File: config.mk
export PLATFORM = asap7
export DESIGN_NAME = rtc_calendar
export DESIGN_NICKNAME = d
export VERILOG_FILES = /design/src/rtl/rtc_cal_pkg.sv /design/src/rtl/rtc_cal_field.sv /design/src/rtl/rtc_calendar.sv
export SDC_FILE = /design/constraint.sdc
export NUM_CORES = 1
export LEC_CHECK = 0
export BUFFER_PORTS_ARGS = -buffer_cell BUFx4_ASAP7_75t_R
export CAP_MARGIN = 20
export CORE_UTILIZATION = 35
export CORNER = BC
export DETAILED_ROUTE_END_ITERATION = 10
export PLACE_DENSITY = 0.62
export SYNTH_ARGS = -nofsm -noshare
export SYNTH_HDL_FRONTEND = slang
export SYNTH_SLANG_ARGS = --single-unit
File: constraint.sdc
# times in ps, capacitances in fF
create_clock -name rtc_clk_i -period 730 [get_ports rtc_clk_i]
set_input_delay 36.5 -clock rtc_clk_i [delete_from_list [all_inputs] [get_ports rtc_clk_i]]
set_output_delay 36.5 -clock rtc_clk_i [all_outputs]
set_load 0.5 [all_outputs]
File: src/rtl/rtc_cal_pkg.sv
// Shared types and calendar helpers for the RTC calendar stage.
package rtc_cal_pkg;

    localparam int RTC_YEAR_W = 7;

    typedef struct packed {
        logic [RTC_YEAR_W-1:0] year;
        logic [3:0]            mon;
        logic [4:0]            day;
        logic [2:0]            wday;
        logic [4:0]            hour;
        logic [5:0]            min;
        logic [5:0]            sec;
    } rtc_time_t;

    // 2000-01-01 00:00:00, a Saturday
    localparam rtc_time_t RTC_CAL_RST_TIME = '{
        year: '0, mon: 4'd1, day: 5'd1, wday: 3'd6,
        hour: '0, min: '0, sec: '0
    };

    // The 2000-2099 range needs no century rule
    function automatic logic is_leap(input logic [RTC_YEAR_W-1:0] year);
        return (year[1:0] == 2'b00);
    endfunction

    function automatic logic [4:0] dim(input logic [3:0] mon,
                                       input logic [RTC_YEAR_W-1:0] year);
        case (mon)
            4'd2:                    dim = is_leap(year) ? 5'd29 : 5'd28;
            4'd4, 4'd6, 4'd9, 4'd11: dim = 5'd30;
            default:                 dim = 5'd31;
        endcase
    endfunction

endpackage

File: src/rtl/rtc_cal_field.sv
// Generic wrapping calendar field: load has priority over increment,
// and increment at max wraps to min while asserting carry.
module rtc_cal_field
    import rtc_cal_pkg::*;
#(
    parameter int           W       = 6,
    parameter logic [W-1:0] RST_VAL = '0
) (
    input  logic         i_clk,
    input  logic         i_rst_n,
    input  logic         i_inc,
    input  logic         i_ld,
    input  logic [W-1:0] i_ld_val,
    input  logic [W-1:0] i_min,
    input  logic [W-1:0] i_max,
    output logic [W-1:0] o_value,
    output logic         o_carry
);

    logic [W-1:0] r_val;
    logic         w_at_max;

    // >= rather than == so an out-of-range value still wraps cleanly
    assign w_at_max = (r_val >= i_max);
    assign o_carry  = i_inc & ~i_ld & w_at_max;
    assign o_value  = r_val;

    // Field register: load, else wrap/increment on inc
    always_ff @(posedge i_clk or negedge i_rst_n) begin
        if (!i_rst_n)
            r_val <= RST_VAL;
        else if (i_ld)
            r_val <= i_ld_val;
        else if (i_inc)
            r_val <= w_at_max ? i_min : r_val + 1'b1;
    end

endmodule

File: src/rtl/rtc_calendar.sv
// RTC calendar stage: binary sec/min/hour/wday/day/mon/year driven by the
// 1 Hz tick, with validated software load and an optional masked alarm.
// Optional feature macro: RTC_CAL_ALARM_EN (alarm comparator and alrm_o).
module rtc_calendar
    import rtc_cal_pkg::*;
#(
    parameter int YEAR_WIDTH = RTC_YEAR_W,
    parameter int YEAR_MAX   = 99
) (
    input  logic       rtc_clk_i,
    input  logic       rtc_rst_n_i,
    input  logic       en_i,
    input  logic       sec_tick_i,
    input  logic       ld_i,
    input  rtc_time_t  ld_time_i,
    output rtc_time_t  time_o,
    output logic       day_carry_o,
    output logic       ld_err_o,
    input  rtc_time_t  alrm_time_i,
    input  logic [3:0] alrm_mask_i,
    output logic       alrm_o
);

    localparam logic [RTC_YEAR_W-1:0] LP_YEAR_MAX = YEAR_WIDTH'(YEAR_MAX);

    logic                  w_tick, w_ld_ok, w_ld;
    logic                  w_sec_c, w_min_c, w_hour_c, w_day_c, w_mon_c;
    logic                  w_wday_unused_c, w_year_unused_c;
    logic [5:0]            w_sec, w_min;
    logic [4:0]            w_hour, w_day, w_dim;
    logic [2:0]            w_wday;
    logic [3:0]            w_mon;
    logic [RTC_YEAR_W-1:0] w_year;
    logic                  r_day_carry, r_ld_err;

    // Load beats a simultaneous tick; a disabled calendar drops ticks
    assign w_tick = en_i & sec_tick_i & ~ld_i;

    assign w_ld_ok = (ld_time_i.sec  < 6'd60) && (ld_time_i.min < 6'd60) &&
                     (ld_time_i.hour < 5'd24) && (ld_time_i.wday < 3'd7) &&
                     (ld_time_i.mon >= 4'd1)  && (ld_time_i.mon <= 4'd12) &&
                     (ld_time_i.day >= 5'd1)  &&
                     (ld_time_i.day <= dim(ld_time_i.mon, ld_time_i.year)) &&
                     (ld_time_i.year <= LP_YEAR_MAX);
    assign w_ld    = ld_i & w_ld_ok;
    assign w_dim   = dim(w_mon, w_year);

    rtc_cal_field #(.W(6), .RST_VAL(RTC_CAL_RST_TIME.sec)) u_sec (
        .i_clk(rtc_clk_i), .i_rst_n(rtc_rst_n_i), .i_inc(w_tick), .i_ld(w_ld),
        .i_ld_val(ld_time_i.sec), .i_min(6'd0), .i_max(6'd59),
        .o_value(w_sec), .o_carry(w_sec_c));

    rtc_cal_field #(.W(6), .RST_VAL(RTC_CAL_RST_TIME.min)) u_min (
        .i_clk(rtc_clk_i), .i_rst_n(rtc_rst_n_i), .i_inc(w_sec_c), .i_ld(w_ld),
        .i_ld_val(ld_time_i.min), .i_min(6'd0), .i_max(6'd59),
        .o_value(w_min), .o_carry(w_min_c));

    rtc_cal_field #(.W(5), .RST_VAL(RTC_CAL_RST_TIME.hour)) u_hour (
        .i_clk(rtc_clk_i), .i_rst_n(rtc_rst_n_i), .i_inc(w_min_c), .i_ld(w_ld),
        .i_ld_val(ld_time_i.hour), .i_min(5'd0), .i_max(5'd23),
        .o_value(w_hour), .o_carry(w_hour_c));

    rtc_cal_field #(.W(3), .RST_VAL(RTC_CAL_RST_TIME.wday)) u_wday (
        .i_clk(rtc_clk_i), .i_rst_n(rtc_rst_n_i), .i_inc(w_hour_c), .i_ld(w_ld),
        .i_ld_val(ld_time_i.wday), .i_min(3'd0), .i_max(3'd6),
        .o_value(w_wday), .o_carry(w_wday_unused_c));

    rtc_cal_field #(.W(5), .RST_VAL(RTC_CAL_RST_TIME.day)) u_day (
        .i_clk(rtc_clk_i), .i_rst_n(rtc_rst_n_i), .i_inc(w_hour_c), .i_ld(w_ld),
        .i_ld_val(ld_time_i.day), .i_min(5'd1), .i_max(w_dim),
        .o_value(w_day), .o_carry(w_day_c));

    rtc_cal_field #(.W(4), .RST_VAL(RTC_CAL_RST_TIME.mon)) u_mon (
        .i_clk(rtc_clk_i), .i_rst_n(rtc_rst_n_i), .i_inc(w_day_c), .i_ld(w_ld),
        .i_ld_val(ld_time_i.mon), .i_min(4'd1), .i_max(4'd12),
        .o_value(w_mon), .o_carry(w_mon_c));

    rtc_cal_field #(.W(RTC_YEAR_W), .RST_VAL(RTC_CAL_RST_TIME.year)) u_year (
        .i_clk(rtc_clk_i), .i_rst_n(rtc_rst_n_i), .i_inc(w_mon_c), .i_ld(w_ld),
        .i_ld_val(ld_time_i.year), .i_min('0), .i_max(LP_YEAR_MAX),
        .o_value(w_year), .o_carry(w_year_unused_c));

    assign time_o = {w_year, w_mon, w_day, w_wday, w_hour, w_min, w_sec};

    // Single-cycle status pulses: midnight rollover and rejected load
    always_ff @(posedge rtc_clk_i or negedge rtc_rst_n_i) begin
        if (!rtc_rst_n_i) begin
            r_day_carry <= 1'b0;
            r_ld_err    <= 1'b0;
        end else begin
            r_day_carry <= w_hour_c;
            r_ld_err    <= ld_i & ~w_ld_ok;
        end
    end

    assign day_carry_o = r_day_carry;
    assign ld_err_o    = r_ld_err;

`ifdef RTC_CAL_ALARM_EN
    logic r_upd, r_alrm, w_match;

    assign w_match = (alrm_mask_i[0] | (time_o.sec  == alrm_time_i.sec))  &
                     (alrm_mask_i[1] | (time_o.min  == alrm_time_i.min))  &
                     (alrm_mask_i[2] | (time_o.hour == alrm_time_i.hour)) &
                     (alrm_mask_i[3] | (time_o.day  == alrm_time_i.day));

    // Compare only once after each time update so a held match pulses once
    always_ff @(posedge rtc_clk_i or negedge rtc_rst_n_i) begin
        if (!rtc_rst_n_i) begin
            r_upd  <= 1'b0;
            r_alrm <= 1'b0;
        end else begin
            r_upd  <= w_tick | w_ld;
            r_alrm <= r_upd & w_match;
        end
    end

    assign alrm_o = r_alrm;
`else
    logic w_alrm_unused;
    assign w_alrm_unused = ^{alrm_time_i, alrm_mask_i};
    assign alrm_o        = 1'b0;
`endif

endmodule

======== Word level (Yosys, flattened, before mapping) ========
Cells that the tools add are included.
storage, ports and cells
  register bits after elaboration ......... 38
cells by class
  reductions and logical operators ........ 18
  $lt $le $gt $ge ......................... 16
  equal/unequal tests ..................... 10
  bitwise logic cells ..................... 17
  mux-type cells .......................... 25
  add/subtract/negate cells ............... 7
operators by type and width
  operator                                                                             number
  6-bit two-way mux                                                                    6
  5-bit two-way mux                                                                    6
  7-bit two-way mux                                                                    3
  4-bit by 3-bit equality test with 1-bit output, second input constant                4
  4-bit equality test, second input constant                                           4
  1-bit bitwise AND                                                                    14
  6-bit by 1-bit adder with 6-bit output, second input constant                        2
  6-bit greater-or-equal comparator, second input constant                             2
  6-bit less-than comparator, second input constant                                    2
  4-bit two-way mux                                                                    3
  2-bit nonzero test                                                                   6
  5-bit by 1-bit adder with 5-bit output, second input constant                        2
  3-bit two-way mux                                                                    3
  4-bit by 2-bit equality test with 1-bit output, second input constant                2
  1-bit logical AND                                                                    8
  2-bit one-hot mux with 2 select lines                                                2
  4-bit OR reduction                                                                   2
  7-bit by 1-bit adder with 7-bit output, second input constant                        1
  7-bit greater-or-equal comparator, second input constant                             1
  7-bit <= comparator, second input constant                                           1
  5-bit by 1-bit greater-or-equal comparator with 1-bit output, second input constant  1
  5-bit greater-or-equal comparator                                                    1
  5-bit greater-or-equal comparator, second input constant                             1
  5-bit <= comparator                                                                  1
  other kinds (11)                                                                     15

======== Depth between registers and ports, before layout ========
Gate-level depths: netlist (run 1).
  depth in word-level cells ............... 23
  mapped depth ............................ 8
  gate-level depth less buffers ........... 6

======== Hierarchy ========
A second synthesis (run 1) with hierarchy kept.
second synthesis, totals
  cell total of the unflattened synthesis .. 492
  area total of the unflattened synthesis .. 63.058 µm²
modules (own cells, without submodules)
  module                      cells each  instances  area an instance (µm²)  sequential area each (µm²)
  rtc_cal_field at u_min ...  77          2          10.075                  2.274
  rtc_cal_field at u_day ...  61          2          8.209                   1.895
  rtc_cal_field at u_year     86          1          11.372                  2.654
  rtc_cal_field at u_mon      52          1          6.590                   1.516
  rtc_cal_field at u_wday     35          1          4.272                   1.137
  rtc_calendar                43          1          4.257                   0.758

======== Worst setup path before layout (run 1) ========
No wires, ideal clock.
  kind .................................... flip-flop to flip-flop
  start ................................... reg u_sec.r_val[3], in the netlist u_sec.o_value[3]
  end ..................................... reg u_year.r_val[4], in the netlist u_year.o_value[4]
  required time ........................... 714.9 ps
  cell stages (with the launch flop) ...... 8
  library setup time ...................... 15.1 ps
  arrival ................................. 232.9 ps
  setup slack ............................. 482.0 ps
  cells stage by stage .................... DFFASRHQNx1 > OR3x1 > OR4x1 > BUFx6f > OR3x2 > OR5x1 > OA211x2 > AOI21x1
on the way
  word-level cells in the longest chain between the ends .. 11
RTL lines
  what                               line                 source
  start, declared                    rtc_cal_field.sv:20  logic [W-1:0] r_val;
  start signal, assigned             rtc_cal_field.sv:33  r_val <= i_ld_val;
  start signal, assigned             rtc_cal_field.sv:35  r_val <= w_at_max ? i_min : r_val + 1'b1;
  6-bit greater-or-equal comparator  rtc_cal_field.sv:24  assign w_at_max = (r_val >= i_max);
  1-bit bitwise AND (9 in series)    rtc_cal_field.sv:25  assign o_carry = i_inc & ~i_ld & w_at_max;
  2-bit nonzero test (no line)       n/a
  end signal, assigned               rtc_cal_field.sv:33
  end signal, assigned               rtc_cal_field.sv:35
  end, declared                      rtc_cal_field.sv:20
No other way between the ends.
A chain may end at the register's enable or synchronous reset.

======== Worst setup path in the final report (run 1) ========
  start ................................... in ld_time_i[28] (netlist bit)
  end ..................................... reg u_year.r_val[4], in the netlist u_year.o_value[4]
on the way
  word-level cells in the longest chain between the ends .. 19
  elaborated cells on any way between the ends .. 29
  classes of those cells .................. order compare (3); eq/ne (5); mux (2); bitwise (12); reduce/logical (7)
RTL lines
  what                                                                          line                                    source
  start, declared                                                               rtc_calendar.sv:15                      input rtc_time_t ld_time_i,
  4-bit by 3-bit equality test with 1-bit output, or another cell as far along  rtc_cal_pkg.sv:29                       case (mon)
  4-bit OR reduction or 1-bit logical AND (tied branches)                       rtc_cal_pkg.sv:29, rtc_calendar.sv:40
  2-bit one-hot mux with 2 select lines or 1-bit logical AND (tied branches)    rtc_cal_pkg.sv:29, rtc_calendar.sv:41
  5-bit <= comparator or 1-bit logical AND (tied branches)                      rtc_calendar.sv:43, rtc_calendar.sv:41
  1-bit logical AND *                                                           rtc_calendar.sv:42                      (ld_time_i.day >= 5'd1) &&
  1-bit logical AND *                                                           rtc_calendar.sv:43                      (ld_time_i.day <= dim(ld_time_i.mon, ld_time_i.year)) &&
  1-bit bitwise AND *                                                           rtc_calendar.sv:45                      assign w_ld = ld_i & w_ld_ok;
  1-bit inverter                                                                n/a
  1-bit bitwise AND (10 in series)                                              rtc_cal_field.sv:25
  2-bit nonzero test (no line)                                                  n/a
Mark *: on every way between the ends. The rest lies on a longest branch, timed or not.

==> impl_metrics.tcl, run 1 <==
set metrics [dict create \
    synth_area_per_cell_sq_um 0.124 \
    drv_cap 0 \
    crit_chain "BUFx4, OA211x2, OR4x1, OR5x1, AO21x1, OA211x2, AOI21x1" \
    grt_max_degree 39 \
    wl_m2_um 377 \
    tightest_slew_ps 198 \
    fin_area_sq_um 53.8 \
    netlist_area_sq_um 42.0 \
    setup_violations 0 \
    final_util_pct 45.7 \
    critPathMaxStageDelay_ps 85 \
    ys_ff_latch 38 \
    post-dp-hpwl_um 800 \
    cts_sinks 38 \
    port_buffers 78 \
    cts_tree "built" \
    area_delta_synth_final_pct 28.1 \
    die-area_sq_um 168 \
    dr.pass1.iters 4 \
    core-area_sq_um 118 \
    crit_type "primary input to register" \
    synth.area.top_cells "DFFASRHQNx1 34%, AO21x1 6.5%, INVx1 4.9%" \
    clockRootBuffer "BUFx4" \
    layout-drive-gt1-share_pct 35.7 \
    drt_drc_violations_left 0 \
    hold_viol_final 0 \
    clkLatencyLatePin_ps 42 \
    start_util_pct 35.7 \
    worst_setup_path_start_kind "primary input" \
    wl_m3_um 508 \
    wl_m4_um 110 \
    cts_resized 0 \
    postSynth.asyncResetShare_pct 100 \
    worst_ep_arrival_time_ps 315 \
    drtAntennaViolNets 0 \
    synth_cell_types 35 \
    place_area_sq_um 52.8 \
    grt_pass1_vias 3489 \
    finalWirelength_um 1030 \
    grt_use_total_pct 7.45 \
    cp-end-kind "register" \
    cts_hold_buf 0 \
    hold_class "primary input to async pin" \
    timing.final.crit_share_pct 39.3 \
    rsz0062_at_grt "false" \
    synth_top_cell_area_share_pct 34.3 \
    cts_setup_buffers 0 \
    r2r_cells 6 \
    finalCriticalPeriod_ps 287 \
    vias 3649 \
    dp_slack_ps 400 \
    fmax_mhz 3490 \
    antenna_cells 0 \
    tns_ps 0 \
    clockBufferDepth 2 \
    status "complete, no violations" \
    chipWidth_um 13.0 \
    ir_drop_mv 2.02 \
    fill_cells 686 \
    layout.nets 526 \
    viasPerCell 6.94 \
    timing.hold.ws_ps 5.01 \
    cts_max_level 2 \
    synth_top_cell_by_area "DFFASRHQNx1" \
    slowest_stage "AO21x1" \
    worstPathMaxFanout 35 \
    wl_per_cell_um 1.96 \
    final_common_cell "BUFx4" \
    setup_slack_ps 443 \
    synth_cells 338 \
    synth_top_flop_cell "DFFASRHQNx1" \
    slew_headroom_pct 38.0 \
    io_pins 120 \
    ys_seq_area_share_pct 34.3 \
    power_density_nw_per_um2 6670 \
    fp-row-count 40 \
    slew_violations 0 \
    grt_pass1_wl_um 1610 \
    required_ps 758 \
    final_cell_mix "83 x BUFx4, 47 x INVx1, 38 x DFFASRHQNx1, 38 x TIEHIx1, 31 x AO21x1" \
    overflow 0 \
    ys_warn_count 1 \
    cellLeakagePower_nw 28.9 \
    drtIter0Drc 118 \
    cts_buffers 5 \
    die_y_um 13.0 \
    cts.reportedPaths.clkPinSlew_ps 17 \
    crit_top_cell "OA211x2" \
    place.gp.congestion 0.560 \
    clock_skew_ps 2.52 \
]
cells by family after synthesis:
group	synth area share, %
AO/OA/AOI/OAI	28.2
XOR/XNOR	0.763
flip-flops	34.3
other	0.208
AND/OR/NAND/NOR	28.7
buffers and inverters	7.87
report_power, final:
| part | switching (W) | internal [W] |
|---|---|---|
| sequential | 0.0000305 | 0.0000976 |
| clock | 0.0000266 | 0.0000335 |
| combinational | 0.0000715 | 0.0000995 |
| total | 0.000129 | 0.000231 |
final timing paths:
path                                         startpoint                       endpoint  slack (ps)
setup / recovery                          ld_time_i[28]  u_year.o_value[4]$_DFFE_PN0P_         443
hold / removal                              rtc_rst_n_i   u_sec.o_value[1]$_DFFE_PN0P_           5
setup reg to reg           u_sec.o_value[3]$_DFFE_PN0P_  u_year.o_value[0]$_DFFE_PN0P_         445
hold reg to reg            u_min.o_value[5]$_DFFE_PN0P_   u_min.o_value[5]$_DFFE_PN0P_          57
max in group asynchronous                   rtc_rst_n_i   u_mon.o_value[0]$_DFFE_PN1P_         681
min in group rtc_clk_i                    ld_time_i[14]  u_hour.o_value[2]$_DFFE_PN0P_          12
per-stage QoR:
stage	instances	power [W]
final	526	0.000359
after global routing	526	0.000373
after CTS	526	0.000360
after detailed placement	518	0.000301
after global placement	517	0.000300
after floorplan	375	0.000244
sequential cells by signal (all words and copies together), names as in the netlist, 3 cells and up:
name,cells
u_sec.o_value,6
u_day.o_value,5
u_year.o_value,7
u_wday.o_value,3
u_hour.o_value,5
u_mon.o_value,4
u_min.o_value,6
per-layer routing:
layer  up-vias  GRT usage, %  share of wire, %
M4          47          2.87                11
M2        1961          16.3                37
M7           -             0                 0
M6           0             0                 0
M3         261          15.3                49
M1        1380             -                 -
M5           0          1.88               3.1
synthesized netlist by cell type, types with 2 or more instances:
cell type and n:
AND3x1 21, NAND2x1 13, AND4x1 8, AO22x1 2
OAI21x1 7, OA21x2 18, AO21x1 31, OA22x2 7
DFFASRHQNx1 38, AND5x1 4, INVx1 47, OR5x1 3
OR2x2 22, AO221x1 12, AND2x2 14, NOR2x1 16
OR3x1 18, AO32x1 8, AOI21x1 11, OA211x2 4
OR4x1 6, XNOR2x2 2, BUFx2 14
worst max-delay path: cells and delay by family:
| family | cells | cell delay [ps] |
|---|---|---|
| AND/OR/NAND/NOR | 2 | 62 |
| AO/OA/AOI/OAI | 4 | 193 |
| buffers and inverters | 1 | 18 |
area by class of cell:
cell class / instances / area, sq um / area share [%]
clock buffer: 8 / 0.991 / 1.84
tap: 80 / 2.33 / 4.33
sequential: 38 / 14.4 / 26.8
timing repair buffer: 79 / 8.11 / 15.1
tie: 39 / 1.71 / 3.17
multi-input combinational: 235 / 24.2 / 45.0
inverter: 47 / 2.06 / 3.82
Note: power is estimated with default switching activity, not from simulation.
==> run 2: changes to the inputs <==
--- a/config.mk
+++ b/config.mk
@@ -10,7 +10,7 @@
 export CORE_UTILIZATION = 35
 export CORNER = BC
 export DETAILED_ROUTE_END_ITERATION = 10
-export PLACE_DENSITY = 0.62
+export PLACE_DENSITY = 0.64
 export SYNTH_ARGS = -nofsm -noshare
 export SYNTH_HDL_FRONTEND = slang
 export SYNTH_SLANG_ARGS = --single-unit
==> constraint.sdc (replaced) <==
# times in ps, capacitances in fF
create_clock -name rtc_clk_i -period 258 [get_ports rtc_clk_i]
set_input_delay 12.9 -clock rtc_clk_i [delete_from_list [all_inputs] [get_ports rtc_clk_i]]
set_output_delay 12.9 -clock rtc_clk_i [all_outputs]
set_load 0.5 [all_outputs]
==> run 2 against run 1 <==
  * Cell area is 7.7% higher
  * Sequential share of layout area is 1.9 points lower
  * Largest cell class unchanged
  * First-iteration DRC count is 47% lower
  * Clock skew is 0.31 ps higher
  * Count of clock-buffer cells in the layout stayed put
  * Critical path depth is 1 lower
  * Critical path type is now register to register
  * Sequential power grew to 2.7 times the previous value
  * Cell count is 10% higher
  * Utilization is 3.5 points higher
==> impl_metrics.tcl, run 2 (synthesis results as in run 1) <==
set metrics [dict create \
    viasPerCell 6.58 \
    worst_setup_path_start_kind "register" \
    die_y_um 13.0 \
    chipWidth_um 13.0 \
    cts_buffers 5 \
    comb_power_share_pct 51.5 \
    place_inst 536 \
    fmax_mhz 4290 \
    clockRootBuffer "BUFx4" \
    slew_violations 0 \
    slowest_stage "DFFASRHQNx1" \
    cts_max_level 2 \
    cts.reportedPaths.clkPinSlew_ps 17 \
    finalCriticalPeriod_ps 233 \
    grt_max_degree 35 \
    hold_class "primary input to register" \
    final_common_cell "BUFx4" \
    required_ps 286 \
    ir_drop_mv 5.94 \
    seq_area_sq_um 14.4 \
    drv_cap 0 \
    clockPowerShare_pct 15.9 \
    area_delta_synth_final_pct 37.9 \
    path_buf_inv 0 \
    final_cells 580 \
    layout-drive-gt1-share_pct 42.6 \
    place.gp.congestion 0.536 \
    start_util_pct 35.7 \
    setup_violations 0 \
    clkLatencyLatePin_ps 42 \
    die-area_sq_um 168 \
    drtIter0Drc 63 \
    antenna_cells 0 \
    clockBufferDepth 2 \
    cts_resized 0 \
    timing.hold.ws_ps 0.761 \
    layout.nets 580 \
    sw_frac_of_total_pct 35.3 \
    drt_drc_violations_left 0 \
    final_util_pct 49.2 \
    vias 3818 \
    p_int_w 0.000680 \
    hold_viol_final 0 \
    timing.final.crit_share_pct 90.4 \
    tns_ps 0 \
    grt_use_total_pct 7.81 \
    wl_per_cell_um 1.84 \
    cts_setup_buffers 0 \
    tightest_slew_ps 113 \
    p_switching_w 0.000371 \
    post-dp-hpwl_um 833 \
    worst_ep_arrival_time_ps 262 \
    final_cell_mix "83 x BUFx4, 47 x INVx1, 38 x DFFASRHQNx1, 38 x TIEHIx1, 37 x BUFx2" \
    rsz0062_at_grt "false" \
    cellLeakagePower_nw 32.0 \
    critPathMaxStageDelay_ps 53 \
    power_density_nw_per_um2 18100 \
    grt_pass1_vias 3687 \
    io_pins 120 \
    clock_skew_ps 2.83 \
    overflow 0 \
    drtAntennaViolNets 0 \
    cts_sinks 38 \
    slew_headroom_pct 64.5 \
    fp-row-count 40 \
    largest_reg_flops 7 \
    status "complete, no violations" \
    fill_cells 663 \
    worstPathMaxFanout 5 \
    crit_chain "OR3x1, AO21x1, OR3x2, OR5x1, OA211x2, AOI21x1" \
    multiInputGateArea_sq_um 24.2 \
    crit_type "register to register" \
    cts_hold_buf 30 \
    port_buffers 78 \
    cts_tree "built" \
    core-area_sq_um 118 \
    seqPwrFrac_pct 32.6 \
    finalWirelength_um 1070 \
    cpLargestDelayFamily "simple AND/OR/NAND/NOR gates" \
    grt_pass1_wl_um 1710 \
    dr.pass1.iters 4 \
    cp-end-kind "register" \
]
-- run 2: changes by cell type in the layout (fill, tap and decap cells not counted), sizes merged --
cell / before / now
BUF: 87 / 141
-- run 2: area by class of cell --
cell class                 instances  area share, %
multi-input combinational        235           41.8
sequential                        38           24.8
timing repair buffer             133           21.1
tap                               80           4.02
inverter                          47           3.55
tie                               39           2.94
clock buffer                       8           1.71
-- run 2: stage by stage --
step                      instance area (sq um)  setup slack (ps)  total power, W
after floorplan                            43.7              10.0        0.000691
after global placement                     54.4              18.8        0.000873
after detailed placement                   54.4              19.3        0.000877
after CTS                                  57.5              24.8         0.00106
after global routing                       58.0              18.9         0.00109
final                                      58.0              24.7         0.00105
-- run 2: path summary, 6_finish.rpt --
| kind | startpoint | to | slack [ps] | cells past startpoint |
|---|---|---|---|---|
| setup / recovery | u_hour.o_value[0]$_DFFE_PN0P_ | u_year.o_value[4]$_DFFE_PN0P_ | 25 | 6 |
| hold / removal | ld_time_i[33] | u_year.o_value[4]$_DFFE_PN0P_ | 0.8 | 4 |
| setup reg to reg | u_hour.o_value[0]$_DFFE_PN0P_ | u_year.o_value[4]$_DFFE_PN0P_ | 25 | 6 |
| hold reg to reg | u_min.o_value[5]$_DFFE_PN0P_ | u_min.o_value[5]$_DFFE_PN0P_ | 57 | 2 |
| max in group asynchronous | rtc_rst_n_i | u_hour.o_value[4]$_DFFE_PN0P_ | 187 | 5 |
| min in group asynchronous | rtc_rst_n_i | u_wday.o_value[2]$_DFFE_PN1P_ | 4 | 4 |
-- run 2: power by group through the flow --
| stage | clock network, W | logic, W | registers, W |
|---|---|---|---|
| after floorplan | 0 | 0.000353 | 0.000338 |
| after global placement | 0 | 0.000526 | 0.000347 |
| after detailed placement | 0 | 0.000530 | 0.000348 |
| after CTS | 0.000171 | 0.000542 | 0.000343 |
| after global routing | 0.000177 | 0.000567 | 0.000349 |
| final | 0.000168 | 0.000541 | 0.000343 |
-- run 2: worst min-delay path, stage by stage --
cell     delay, ps
BUFx2           11
BUFx4           18
INVx1            7
AOI21x1          7
-- run 2: metal layers --
metal	routed length [um]	vias up	global-route usage (%)
M7	0	-	0
M3	528	214	16.5
M6	0	0	0
M4	105	38	2.56
M5	33	0	1.88
M1	-	1488	-
M2	398	2078	17.1
